### src/rtl/bip_fetch_control_pkg.sv
// bip_fetch_control_pkg: opcodes, control encodings, FSM states and control bundle for the BIP sequencer
package bip_fetch_control_pkg;
  localparam logic [4:0] OP_HLT  = 5'd0;
  localparam logic [4:0] OP_STO  = 5'd1;
  localparam logic [4:0] OP_LD   = 5'd2;
  localparam logic [4:0] OP_LDI  = 5'd3;
  localparam logic [4:0] OP_ADD  = 5'd4;
  localparam logic [4:0] OP_ADDI = 5'd5;
  localparam logic [4:0] OP_SUB  = 5'd6;
  localparam logic [4:0] OP_SUBI = 5'd7;
  localparam logic [1:0] SEL_A_RAM = 2'd0;
  localparam logic [1:0] SEL_A_IMM = 2'd1;
  localparam logic [1:0] SEL_A_ALU = 2'd2;
  localparam logic ALU_ADD = 1'b0;
  localparam logic ALU_SUB = 1'b1;
  typedef enum logic [1:0] {S_FETCH, S_DECODE, S_EXEC, S_HALTED} state_t;
  typedef struct packed {
    logic [1:0] sel_a;
    logic       sel_b;
    logic       alu_op;
    logic       wr_acc;
    logic       wr_ram;
    logic       rd_ram;
  } ctrl_t;
endpackage

### src/rtl/bip_fetch_control_decoder.sv
// bip_fetch_control_decoder: opcode + phase to datapath control bundle and sequencing flags
module bip_fetch_control_decoder
  import bip_fetch_control_pkg::*;
#(
  parameter int OPCODE_WIDTH = 5
) (
  input  state_t                  phase_i,
  input  logic [OPCODE_WIDTH-1:0] opcode_i,
  output ctrl_t                   ctrl_o,
  output logic                    needs_exec_o,
  output logic                    illegal_o,
  output logic                    hlt_o
);
  always_comb begin
    ctrl_o       = '0;
    needs_exec_o = 1'b0;
    illegal_o    = 1'b0;
    hlt_o        = 1'b0;
    if (phase_i == S_DECODE) begin
      case (opcode_i)
        OP_HLT: hlt_o = 1'b1;
        OP_STO: ctrl_o.wr_ram = 1'b1;
        OP_LD, OP_ADD, OP_SUB: begin
          ctrl_o.rd_ram = 1'b1;
          needs_exec_o  = 1'b1;
        end
        OP_LDI: begin
          ctrl_o.sel_a  = SEL_A_IMM;
          ctrl_o.wr_acc = 1'b1;
        end
        OP_ADDI, OP_SUBI: begin
          ctrl_o.sel_a  = SEL_A_ALU;
          ctrl_o.sel_b  = 1'b1;
          ctrl_o.alu_op = (opcode_i == OP_SUBI) ? ALU_SUB : ALU_ADD;
          ctrl_o.wr_acc = 1'b1;
        end
        default: illegal_o = 1'b1;
      endcase
    end else if (phase_i == S_EXEC) begin
      case (opcode_i)
        OP_LD: begin
          ctrl_o.sel_a  = SEL_A_RAM;
          ctrl_o.wr_acc = 1'b1;
        end
        OP_ADD, OP_SUB: begin
          ctrl_o.sel_a  = SEL_A_ALU;
          ctrl_o.alu_op = (opcode_i == OP_SUB) ? ALU_SUB : ALU_ADD;
          ctrl_o.wr_acc = 1'b1;
        end
        default: ;
      endcase
    end
  end
endmodule

### src/rtl/bip_fetch_control.sv
// bip_fetch_control: BIP instruction sequencer owning the PC, IR, fetch/decode/exec FSM and retire counter
module bip_fetch_control
  import bip_fetch_control_pkg::*;
#(
  parameter int                  PC_WIDTH     = 12,
  parameter int                  INSTR_WIDTH  = 16,
  parameter int                  OPCODE_WIDTH = 5,
  parameter logic [PC_WIDTH-1:0] RESET_PC     = '0
) (
  input  logic                                clk,
  input  logic                                rst,
  input  logic                                run,
  output logic [PC_WIDTH-1:0]                 pm_addr,
  input  logic [INSTR_WIDTH-1:0]              pm_data,
  output logic [INSTR_WIDTH-OPCODE_WIDTH-1:0] operand,
  output logic [1:0]                          sel_a,
  output logic                                sel_b,
  output logic                                alu_op,
  output logic                                wr_acc,
  output logic                                wr_ram,
  output logic                                rd_ram,
  output logic                                halted,
  output logic                                illegal,
  output logic [15:0]                         retired
);
  localparam int AW = INSTR_WIDTH - OPCODE_WIDTH;
  state_t                  state_q, state_d;
  logic [PC_WIDTH-1:0]     pc_q, pc_d;
  logic [INSTR_WIDTH-1:0]  ir_q, ir_d;
  logic [15:0]             retired_q, retired_d;
  ctrl_t                   ctrl;
  logic                    needs_exec, hlt;
  logic                    in_dec, in_exec;
  logic [OPCODE_WIDTH-1:0] opcode;
  assign in_dec  = state_q == S_DECODE;
  assign in_exec = state_q == S_EXEC;
  // DECODE sees the fresh memory word; EXEC replays the latched one
  assign opcode  = in_exec ? ir_q[INSTR_WIDTH-1 -: OPCODE_WIDTH] : pm_data[INSTR_WIDTH-1 -: OPCODE_WIDTH];
  bip_fetch_control_decoder #(.OPCODE_WIDTH(OPCODE_WIDTH)) u_dec (
    .phase_i      (state_q),
    .opcode_i     (opcode),
    .ctrl_o       (ctrl),
    .needs_exec_o (needs_exec),
    .illegal_o    (illegal),
    .hlt_o        (hlt)
  );
  assign pm_addr = pc_q;
  assign operand = in_dec ? pm_data[AW-1:0] : in_exec ? ir_q[AW-1:0] : '0;
  assign sel_a   = ctrl.sel_a;
  assign sel_b   = ctrl.sel_b;
  assign alu_op  = ctrl.alu_op;
  assign wr_acc  = ctrl.wr_acc;
  assign wr_ram  = ctrl.wr_ram;
  assign rd_ram  = ctrl.rd_ram;
  assign halted  = state_q == S_HALTED;
  assign retired = retired_q;
  always_comb begin
    state_d   = state_q;
    pc_d      = pc_q;
    ir_d      = ir_q;
    retired_d = retired_q;
    case (state_q)
      S_FETCH: state_d = run ? S_DECODE : S_FETCH;
      S_DECODE: begin
        ir_d      = pm_data;
        state_d   = hlt ? S_HALTED : needs_exec ? S_EXEC : S_FETCH;
        pc_d      = hlt ? pc_q : pc_q + 1'b1;
        retired_d = (hlt || needs_exec || illegal) ? retired_q : retired_q + 16'd1;
      end
      S_EXEC: begin
        state_d   = S_FETCH;
        retired_d = retired_q + 16'd1;
      end
      default: ;
    endcase
  end
  always_ff @(posedge clk) begin
    if (rst) begin
      state_q   <= S_FETCH;
      pc_q      <= RESET_PC;
      ir_q      <= '0;
      retired_q <= '0;
    end else begin
      state_q   <= state_d;
      pc_q      <= pc_d;
      ir_q      <= ir_d;
      retired_q <= retired_d;
    end
  end
endmodule
### config.mk
export PLATFORM = asap7
export DESIGN_NAME = bip_fetch_control
export DESIGN_NICKNAME = d
export VERILOG_FILES = /design/src/rtl/bip_fetch_control_pkg.sv /design/src/rtl/bip_fetch_control_decoder.sv /design/src/rtl/bip_fetch_control.sv
export SDC_FILE = /design/constraint.sdc
export NUM_CORES = 1
export LEC_CHECK = 0
export ABC_AREA = 1
export BUFFER_PORTS_ARGS = -buffer_cell BUFx3_ASAP7_75t_R
export CAP_MARGIN = 20
export CELL_PAD_IN_SITES_DETAIL_PLACEMENT = 0
export CELL_PAD_IN_SITES_GLOBAL_PLACEMENT = 2
export CORE_MARGIN = 1
export CORE_UTILIZATION = 35
export CORNER = BC
export CTS_CLUSTER_DIAMETER = 15
export DETAILED_ROUTE_END_ITERATION = 8
export GPL_TIMING_DRIVEN = 0
export PLACE_DENSITY_LB_ADDON = 0.1
export SLEW_MARGIN = 0
export SYNTH_ARGS = -nofsm -noshare
export SYNTH_HDL_FRONTEND = slang
export SYNTH_SLANG_ARGS = --single-unit
### constraint.sdc
# times in ps, capacitances in fF
create_clock -name clk -period 250 [get_ports clk]
set_input_delay 25 -clock clk [delete_from_list [all_inputs] [get_ports clk]]
set_output_delay 25 -clock clk [all_outputs]
set_load 0.5 [all_outputs]
[Yosys cells after proc, flatten, opt, wreduce, memory -nomap -nowiden]
Index checks and enable logic that the tools add are counted.
Word-level totals
  register bits after elaboration: 46
  input port bits: 19
  output and inout port bits: 48
  logic and storage cells: 60
Cells by class
  add/sub/neg operators: 2
  equality and inequality tests: 11
  multiplexer cells: 29
  bitwise operators: 1
  reductions and logical operators: 13
Operators by type and width (count)
  case mux 16 bit (2 select lines): 1
  two-way mux 11 bit: 2
  equality test 5 x 3 -> 1 bit, second input constant: 4
  two-way mux 2 bit: 9
  adder 16 x 1 -> 16 bit, second input constant: 1
  two-way mux 16 bit: 1
  two-way mux 1 bit: 13
  adder 12 x 1 -> 12 bit, second input constant: 1
  equality test 5 x 2 -> 1 bit, second input constant: 2
  OR reduction 8 bit: 1
  case mux 2 bit (3 select lines): 1
  OR reduction 3 bit: 2
  equality test 5 x 1 -> 1 bit, second input constant: 1
  logical NOT 5 bit: 1
  two-way mux 5 bit: 1
  equality test 2 bit, second input constant: 2
  case mux 2 bit (2 select lines): 1
  AND reduction 2 bit: 2
  OR reduction 2 bit: 2
  nonzero test 3 bit: 1
  equality test 2 x 1 -> 1 bit, second input constant: 1
  logical NOT 2 bit: 1
  logical OR 1 bit: 2
  inequality test 2 bit, second input constant: 1
  other kinds (2): 2

[Longest topological paths before layout]
Gate-level depths: netlist of run 1.
  depth in word-level cells: 10
  gate-level depth with buffers: 12
  gate-level depth less buffers: 11

[Cells and area by module]
From an unflattened synthesis of run 1, not the netlist that was laid out.
Second synthesis, totals
  cells, all modules: 333
  area total of the unflattened synthesis: 39.439 um2
Modules (own cells, without submodules)
  bip_fetch_control: times used 1, cells an instance 308, area each 37.135 um2, sequential area each 13.414 um2
  bip_fetch_control_decoder: times used 1, cells an instance 25, area each 2.304 um2, sequential area each 0.000 um2

[Worst setup path after synthesis of run 1]
No wires, ideal clock.
  path kind: reg2reg
  start: register state_q[1]
  end: register retired_q[0], in the netlist retired[0]
  library setup time: 15.2 ps
  arrival time: 222.8 ps
  data required time: 234.8 ps
  setup slack: 12.0 ps
  stages on the path, launching flop included: 11
  path buffers: 1
  clock period less this slack: 238.0 ps
  path through: DFFHQNx1 INVx3 NAND2x2 NAND2x1 NAND2x2 NAND3x1 OAI21x1 OAI21x1 BUFx6f NAND2x2 AND3x2
On the way
  word-level cells in the longest chain between the ends: 10
  elaborated cells between the ends (all ways): 25
  those cells by class: 10 x eq/ne; 8 x mux; 7 x reduce/logical
RTL lines
  from (decl): RTL line bip_fetch_control.sv:27  | state_t state_q, state_d;
  from (signal assigned): RTL line bip_fetch_control.sv:84  | state_q <= state_d;
  equality test 2 bit: RTL line bip_fetch_control.sv:36, bip_fetch_control.sv:62
  two-way mux 5 bit: RTL line bip_fetch_control.sv:38  | assign opcode = in_exec ? ir_q[INSTR_WIDTH-1 -: OPCODE_WIDTH] : pm_data[INSTR_WIDTH-1 -: OPCODE_WIDTH];
  equality test 5 x 2 -> 1 bit or equality test 5 x 3 -> 1 bit (tied branches): RTL line bip_fetch_control_decoder.sv:20  | case (opcode_i)
  OR reduction 3 bit (no line)
  two-way mux 1 bit: RTL line bip_fetch_control_decoder.sv:20
  two-way mux 1 bit: RTL line bip_fetch_control_decoder.sv:19  | if (phase_i == S_DECODE) begin
  logical OR 1 bit (2 in series): RTL line bip_fetch_control.sv:68  | retired_d = (hlt || needs_exec || illegal) ? retired_q : retired_q + 16'd1;
  inequality test 2 bit (no line)
  AND reduction 2 bit (no line)
  to (signal assigned): RTL line bip_fetch_control.sv:87  | retired_q <= retired_d;
  to (decl): RTL line bip_fetch_control.sv:30  | logic [15:0] retired_q, retired_d;
Parallel ways exist; a longest one is shown, timed or not.
A chain may end at the register's enable or synchronous reset.

[Final worst setup path of run 1]
  start: register state_q[1]
  end: output port rd_ram
On the way
  word-level cells in the longest chain between the ends: 6
  elaborated cells between the ends (all ways): 9
  those cells by class: 5 x eq/ne; 3 x mux; 1 x reduce/logical
RTL lines
  equality test 2 bit: RTL line bip_fetch_control.sv:36  | assign in_exec = state_q == S_EXEC;
  two-way mux 5 bit: RTL line bip_fetch_control.sv:38
  equality test 5 x 2 -> 1 bit or equality test 5 x 3 -> 1 bit (tied branches): RTL line bip_fetch_control_decoder.sv:20
  OR reduction 3 bit (no line)
  two-way mux 1 bit: RTL line bip_fetch_control_decoder.sv:20
  two-way mux 2 bit *: RTL line bip_fetch_control_decoder.sv:19
  to (decl): RTL line bip_fetch_control.sv:21  | output logic rd_ram,
Mark *: on every way between the ends. The rest lies on a longest branch, timed or not.

==> metrics.md, run 1 <==
| Metric | Value |
|---|---|
| Crit share post-route | 96.23% |
| Min-delay src | rst |
| Share of layout cells above drive strength 1 | 33.65% |
| Site row count | 39 |
| Synthesized area | 39.80 um2 |
| Starting DRT DRC Count | 20 |
| Ys flop type | DFFHQNx1 |
| ANT cells | 0 |
| Peak VDD IR | 3.546 mV |
| Crit Path Max Fanout | 7 |
| Required @ worst endpoint | 225 ps |
| Setup Skew | 2.517 ps |
| Total track usage | 6.528% |
| Die width | 12.66 um |
| Pleak | 31.63 nW |
| Ports | 67 |
| Synth top area share | 33.70% |
| Post-synth ARST share | 0% |
| GPL Wtd Cong | 0.5121 |
| Hold_ws | 2.239 ps |
| Worst slack, placed | -13.97 ps |
| Setup crit start kind | flip-flop |
| Die Ht | 12.66 um |
| Drt wl/cell | 1.676 um |
| Reg2reg start | state_q[1] |
| M2 Wirelength | 372 um |
| Mean Syn Cell Area | 0.1217 um2 |
| Largest area contributor in the netlist | DFFHQNx1 |
| CTS buffer count | 5 |
| First drt pass iteration count | 2 |
| Slew @ Worst Pin | 49.71 ps |
| DP Wirelength | 640.4 um |
| M3 routed WL | 388 um |
| Clock root buffer | BUFx4 |
| Multi-input logic area | 23.39 um2 |
| RSZ-0062 raised after global routing | false |
| Arrival time of the worst setup path | 216 ps |
| Final #Nets | 440 |
| Total negative setup slack | 0 ps |
| Fin crit period | 240.6 ps |
| Vias in the first global route | 2832 |
| CTS tree | done |
| Relative slew slack | 84.46% |
| Final design utilization | 45.16% |
| Final Hold Fails | 0 |
| Port buffer count | 65 |
| Worst setup margin | 9.431 ps |
| Maximum clock frequency | 4157 MHz |
| Fillers | 628 |
| Top-count cell post-synth | NAND2x1 |
| Post-Syn Instances | 327 |
| Initial core utilization | 35.53% |
| Vias post-DR | 2962 |
| CTS sink count | 46 |
| Vias per cell | 5.924 |
| Register area share after synthesis | 33.70% |
| Wire length on M4 | 47 um |
| Global-route wire length before repair | 1361 um |
| Core region area | 112.0 um2 |
| Latest clock arrival within the worst-skew pair | 44 ps |
| Status | finished, final reports clean |
| Largest net degree at the start of global routing | 15 |
| Residual DRC | 0 |
| Storage cell area | 13.41 um2 |
| Worst setup path startpoint | state_q[1] |
| Synth area leaders | DFFHQNx1, NAND2x1, AOI21x1, NOR2x1, OAI21x1 |
| Number of routed nets with antenna violations | 0 |
| Synth cell types | 26 |
| Grt ovf | 0 |
| Hold WC Path Type | in2reg |
| Post-Syn Nets | 346 |
| Power, Total | 0.5809 mW |
| Synthesized flop and latch total | 46 |
| Max-cap viol count | 0 |
| Final setup viols | 0 |
| Yosys warning count | 1 |
| Most frequent cells after synthesis | NAND2x1, DFFHQNx1, INVx1, NOR2x1, AOI21x1 |
| Area Overhead vs Synth | 27.11% |
| CP Class | reg2out |
| Post-Route WL | 838 um |
| Power Dens Cells | 11480 mW/mm2 |
| CTS max path bufs | 2 |
| Pins Over Slew Limit | 0 |
| H-tree levels | 2 |
| Clk pin slew, worst setup/hold paths | 21 ps |
| Die ar. | 160.4 um2 |
| CP endpoint kind | output pin |
per-stage QoR:
step | std cells | area (um2)
CTS | 496 | 50.05
detailed placement | 470 | 47.76
global placement | 470 | 47.76
finish | 500 | 50.59
floorplan | 327 | 39.80
global route | 500 | 50.59
layout make-up:
| class | instances | area share, % |
|---|---|---|
| multi-input combinational | 224 | 46.22 |
| inverter | 44 | 3.977 |
| timing repair buffer | 87 | 14.76 |
| tap | 78 | 4.496 |
| sequential | 46 | 26.51 |
| clock inverter | 1 | 0.2017 |
| buffer | 13 | 2.363 |
| clock buffer | 7 | 1.470 |
per-layer routing:
metal	track usage, %	vias up	part of all wire, %
M1	-	1239	-
M2	15.15	1574	44
M3	12.51	107	46
M4	2.209	42	5.6
M5	2.104	0	3.5
M6	0	0	0
M7	0	-	0
path summary, 6_finish.rpt:
kind,slack [ps],end,depth (start not counted)
worst max-delay path,9,rd_ram,8
worst min register to register,36,retired[6],1
worst max register to register,13,pm_addr[5],10
worst min-delay path,2,retired[7],3
what timing repair did:
item / in CTS / in global routing
pin swaps: 2 / 4
endpoints found under the hold margin: 14 / 0
endpoints found under the setup margin: 19 / 23
hold buffers: 14 / 0
setup buffers: 4 / 4
gates resized for setup: 1 / 5
registers in the layout, indices dropped and copies added (netlist names):
signal and flops:
retired 16, pm_addr 12, ir_q 16, state_q 2
critical path, cell delays in order (launching register included):
cell      delay, ps
DFFHQNx1         46
INVx3            17
NAND2x2          17
BUFx6f           18
OAI21x1          13
OAI21x1          16
NOR2x1           13
AND2x2           18
BUFx3            12
kinds of logic (layout without fill, tap and decap cells):
group	Yosys count	after routing	share of synthesized area, %
simple gates	132	132	32.64
compound gates	91	91	25.42
xor+xnor	1	1	0.4029
buf+inv	57	152	7.839
flops	46	46	33.70
where the power goes:
| part | internal [mW] | switching, mW | total [mW] |
|---|---|---|---|
| clock network | 0.0709 | 0.100 | 0.171 |
| registers | 0.288 | 0.00824 | 0.296 |
| logic | 0.0502 | 0.0633 | 0.114 |
| total | 0.409 | 0.172 | 0.581 |
layout by cell type, fill, tap and decap left out:
cell,Yosys,routed
OA211x2,3,3
NOR2x2,1,3
INVx5,0,1
INVx3,1,1
BUFx3,2,74
DFFHQNx1,46,46
AND3x1,13,13
BUFx2,9,22
AND3x2,1,1
AND4x1,1,1
OA21x2,8,8
AO32x1,1,1
OR2x2,2,2
NOR2x1,34,32
NAND2x2,7,7
NOR3x1,7,7
XOR2x2,1,1
AOI211x1,3,3
BUFx6f,2,4
NAND3x1,6,6
NAND2x1,54,54
INVx2,0,1
INVx1,42,41
BUFx4,0,5
AND2x2,6,6
AO21x1,19,19
INVx4,1,1
BUFx4f,0,2
OAI21x1,25,25
AOI21x1,32,32
(Power assumes the default switching activity.)
==> inputs of run 2 (changes only) <==
Settings changed: RECOVER_POWER set to 25.
==> run 2 against run 1 <==
Combinational power barely moved. Fmax stayed put. Hold slack is essentially flat. Setup slack about the same. Cell area decreased by 0.43%. Clock-buffer cell count did not move. Critical path depth is the same. Register-to-register slack is essentially flat. Clock skew did not move. Global-route usage unchanged. Clock power about the same. Utilization shrank 0.20 points.
==> metrics.md, run 2 (synthesized netlist as in run 1, its figures left out) <==
| Metric | Value |
|---|---|
| Status | finished, final reports clean |
| Starting DRT DRC Count | 20 |
| CTS sink count | 46 |
| Placed cell count | 470 |
| Worst r2r path cells | 10 |
| Setup crit start kind | flip-flop |
| Pins Over Slew Limit | 0 |
| Grt ovf | 0 |
| Core region area | 112.0 um2 |
| Peak VDD IR | 3.546 mV |
| Vias post-DR | 2961 |
| Power, Total | 0.5806 mW |
| R2R Setup Slk | 12 ps |
| Storage cell area | 13.41 um2 |
| Most numerous cell on the critical path | OAI21x1 |
| CP peak stage delay | 46 ps |
| Port buffer count | 65 |
| Drt wl/cell | 1.676 um |
| Die Ht | 12.66 um |
| Crit path max-delay family | simple AND/OR/NAND/NOR gates |
| Die width | 12.66 um |
| Latest clock arrival within the worst-skew pair | 44 ps |
| Commonest non-fill, non-tap cell in the layout | BUFx3 |
| Non-Filler Instances | 500 |
| Final #Nets | 440 |
| GPL Wtd Cong | 0.5121 |
| Share of layout cells above drive strength 1 | 33.41% |
| H-tree levels | 2 |
| Largest net degree at the start of global routing | 15 |
| Worst slack, placed | -13.97 ps |
| Site row count | 39 |
| Slew @ Worst Pin | 59.55 ps |
| Setup Skew | 2.517 ps |
| Vias per cell | 5.922 |
| CP Class | reg2out |
| Pleak | 31.12 nW |
| Final Hold Fails | 0 |
| Fin crit period | 240.6 ps |
| Crit Path Max Fanout | 7 |
| Clock root buffer | BUFx4 |
| Maximum clock frequency | 4157 MHz |
| Hold EP | retired[7] |
| Terminus of the critical flop-to-flop path | pm_addr[5] |
| Post-Route WL | 838 um |
| Max-cap viol count | 0 |
| Multi-input logic area | 23.39 um2 |
| DP Wirelength | 640.4 um |
| Number of routed nets with antenna violations | 0 |
| Most frequent cells in the layout | BUFx3, NAND2x1, DFFHQNx1 |
| Min-delay src | rst |
| Vias in the first global route | 2832 |
| CTS tree | done |
| Fillers | 632 |
| Final design utilization | 44.97% |
| Clk pin slew, worst setup/hold paths | 21 ps |
| Residual DRC | 0 |
| RSZ-0062 raised after global routing | false |
| Worst-path cell chain | INVx3 > NAND2x2 > BUFx6f > OAI21x1 > OAI21x1 > NOR2x1 > AND2x2 > BUFx3 |
| Reg2reg start | state_q[1] |
| Final instance area | 50.37 um2 |
| ANT cells | 0 |
| Final setup viols | 0 |
| Buf/Inv on CP | 3 |
| Relative slew slack | 81.39% |
| Total negative setup slack | 0 ps |
| Area Overhead vs Synth | 26.56% |
| Hold_ws | 2.239 ps |
| Crit path max-delay cell type | DFFHQNx1 |
| Global-route wire length before repair | 1361 um |
| Hold path depth | 3 |
| Required @ worst endpoint | 225 ps |
| Die ar. | 160.4 um2 |
| Ports | 67 |
| CP endpoint kind | output pin |
| CTS max path bufs | 2 |
| Initial core utilization | 35.53% |
| Crit share post-route | 96.23% |
| Arrival time of the worst setup path | 216 ps |
| First drt pass iteration count | 2 |
| DP Area | 47.76 um2 |
| Total track usage | 6.528% |
| Power Dens Cells | 11530 mW/mm2 |
| Worst setup margin | 9.431 ps |
| Hold WC Path Type | in2reg |
| CTS buffer count | 5 |
## run 2: cell types whose count changed in the layout (fill, tap and decap cells not counted)
cell   delta
INVx1     +1
INVx2     -1
BUFx2    +14
BUFx3    -14
## run 2: worst max path at each step
stage	startpoint	endpoint	slack [ps]	cells past startpoint
floorplan	state_q[1]	retired[0]	12	10
global placement	state_q[1]	retired[0]	-13	10
detailed placement	state_q[1]	retired[0]	-14	10
CTS	state_q[1]	pm_addr[5]	0.4	8
global route	state_q[1]	rd_ram	2	8
finish	state_q[1]	rd_ram	9	8
## run 2: routing by layer
metal	vias up	wire [um]	GRT usage, %
M2	1573	372	15.15
M7	-	0	0
M3	107	388	12.51
M4	42	47	2.209
M5	0	29	2.104
M6	0	0	0
M1	1239	-	-
## run 2: layout make-up
class                      instances  area share (%)
tap                               78           4.515
clock buffer                       7           1.476
timing repair buffer              87           14.41
buffer                            13           2.373
sequential                        46           26.63
inverter                          44           3.965
multi-input combinational        224           46.43
clock inverter                     1          0.2026
## run 2: power breakdown
group	internal (mW)	switching [mW]	total [mW]	leakage, nW
registers	0.288	0.00824	0.296	7.55
clock network	0.0709	0.100	0.171	0.636
logic	0.0501	0.0632	0.113	22.9
total	0.409	0.171	0.581	31.1
## run 2: timing repair
action / 4_1_cts / 5_1_grt
gates resized for setup: 1 / 5
endpoints found under the setup margin: 19 / 23
pin swaps: 2 / 4
endpoints found under the hold margin: 14 / 0
setup buffers: 4 / 4
hold buffers: 14 / 0
gates cloned: 0 / 0
## run 2: worst reg2reg max path, stage delays in order (launching register included)
cell,delay (ps)
DFFHQNx1,46
BUFx3,26
NOR2x2,20
NOR2x1,15
NOR2x2,15
NOR3x1,17
AOI21x1,15
BUFx6f,23
NAND2x1,18
OR2x2,19
AND3x1,17
==> inputs of run 3 (changes only) <==
Settings changed: CTS_BUF_LIST set to BUFx2_ASAP7_75t_R.
==> run 3 against run 2 <==
Sequential cell count is the same. Critical path type unchanged. Clock-buffer cell count decreased by 2. Critical endpoint is now alu_op. Largest cell class unchanged. Critical path depth unchanged.
==> metrics.md, run 3 (synthesized netlist as in run 1, its figures left out) <==
| Metric | Value |
|---|---|
| Pins Over Slew Limit | 0 |
| Clk pin slew, worst setup/hold paths | 33 ps |
| Crit path max-delay cell type | DFFHQNx1 |
| Die width | 12.66 um |
| Residual DRC | 0 |
| Crit Path Max Fanout | 10 |
| Latest clock arrival within the worst-skew pair | 43 ps |
| Global-route wire length before repair | 1365 um |
| Clock power share | 24.6% |
| Grt ovf | 0 |
| Total track usage | 6.550% |
| Relative slew slack | 84.45% |
| DP Wirelength | 640.4 um |
| Largest net degree at the start of global routing | 15 |
| Total negative setup slack | 0 ps |
| Ports | 67 |
| CP peak stage delay | 43 ps |
| Area Overhead vs Synth | 27.36% |
| H-tree levels | 2 |
| ANT cells | 0 |
| Port buffer count | 65 |
| Clock root buffer | BUFx2 |
| Initial core utilization | 35.53% |
| Setup crit start kind | flip-flop |
| Gate power share | 21.0% |
| Vias post-DR | 2979 |
| Fin crit period | 240.5 ps |
| Power, Total | 0.5451 mW |
| CTS buffer count | 5 |
| Starting DRT DRC Count | 21 |
| Peak VDD IR | 3.195 mV |
| CTS max path bufs | 2 |
| Crit share post-route | 96.19% |
| Switching pwr | 0.1716 mW |
| Post-Route WL | 836 um |
| Site row count | 39 |
| Buf/Inv on CP | 3 |
| Status | finished, final reports clean |
| GPL Wtd Cong | 0.5121 |
| Slew @ Worst Pin | 49.75 ps |
| Final setup viols | 0 |
| Final Hold Fails | 0 |
| CTS tree | done |
| Reg power frac | 54.5% |
| Hold WC Path Type | in2reg |
| Arrival time of the worst setup path | 215 ps |
| Vias per cell | 5.876 |
| Number of routed nets with antenna violations | 0 |
| Required @ worst endpoint | 225 ps |
| Hold_ws | 3.483 ps |
| Share of layout cells above drive strength 1 | 34.73% |
| Drt wl/cell | 1.649 um |
| Die Ht | 12.66 um |
| Power Dens Cells | 10750 mW/mm2 |
| Maximum clock frequency | 4158 MHz |
| CP Class | reg2out |
| Commonest non-fill, non-tap cell in the layout | BUFx3 |
| CP endpoint kind | output pin |
| Worst-path cell chain | BUFx6f > INVx4 > NOR2x2 > NOR2x1 > NOR2x2 > NOR2x1 > AO32x1 > BUFx3 |
| Crit path max-delay family | simple AND/OR/NAND/NOR gates |
| Die ar. | 160.4 um2 |
| Sw frac | 31.47% |
| Core region area | 112.0 um2 |
| Hold path depth | 3 |
| WP depth | 8 |
| Pleak | 31.55 nW |
| Setup Skew | 3.791 ps |
| Vias in the first global route | 2854 |
| Final #Nets | 447 |
| Most frequent cells in the layout | BUFx3, NAND2x1, DFFHQNx1 |
| Worst r2r path cells | 10 |
| Max-cap viol count | 0 |
| First drt pass iteration count | 2 |
| RSZ-0062 raised after global routing | false |
| Int Power | 0.3735 mW |
| CTS sink count | 46 |
-- run 3: cell type report --
class	instances	area, um2
clock buffers	5	0.3645
inverters	44	2.012
multi-input cells	224	23.39
clock inverters	3	0.2187
repair buffers	94	7.829
fillers	636	61.32
flip-flops and latches	46	13.41
plain buffers	13	1.196
well taps	78	2.274
-- run 3: worst min-delay path, cell delays in order --
cell and delay, ps:
BUFx3 10, AO21x1 13, AND3x1 12
-- run 3: final timing paths --
check / from / endpoint / slack [ps]
worst min register to register: retired[6] / retired[6] / 37
worst min-delay path: run / state_q[0] / 3
worst max-delay path: state_q[0] / alu_op / 10
worst max register to register: state_q[1] / pm_addr[5] / 10
-- run 3: what timing repair did --
item	4_1_cts	5_1_grt
setup endpoints to repair	24	22
pin swaps	2	1
gates resized for setup	3	3
hold buffers	14	1
setup buffers	7	7
endpoints found under the hold margin	14	1
-- run 3: power groups by stage --
stage                     registers [mW]  clock network, mW  logic, mW
after global routing               0.298              0.146      0.120
final                              0.297              0.134      0.114
after global placement             0.308                  0      0.104
after detailed placement           0.308                  0      0.104
after floorplan                    0.307                  0     0.0757
after CTS                          0.297              0.139      0.112
-- run 3: stage by stage --
stage / cells / utilization [%] / cell area [um2] / setup WS (ps)
after floorplan: 327 / - / 39.80 / 12.00
after global placement: 470 / 42.64 / 47.76 / -12.65
after detailed placement: 470 / 42.64 / 47.76 / -13.97
after CTS: 499 / 44.67 / 50.04 / 1.135
after global routing: 507 / 45.26 / 50.69 / 0.09202
final: 507 / 45.26 / 50.69 / 9.519
-- run 3: layer usage --
metal / up-vias / global-route usage [%] / routed length, um
M7: - / 0 / 0
M5: 0 / 2.180 / 29
M2: 1581 / 15.06 / 368
M3: 103 / 12.62 / 393
M6: 0 / 0 / 0
M4: 42 / 2.209 / 45
M1: 1253 / - / -
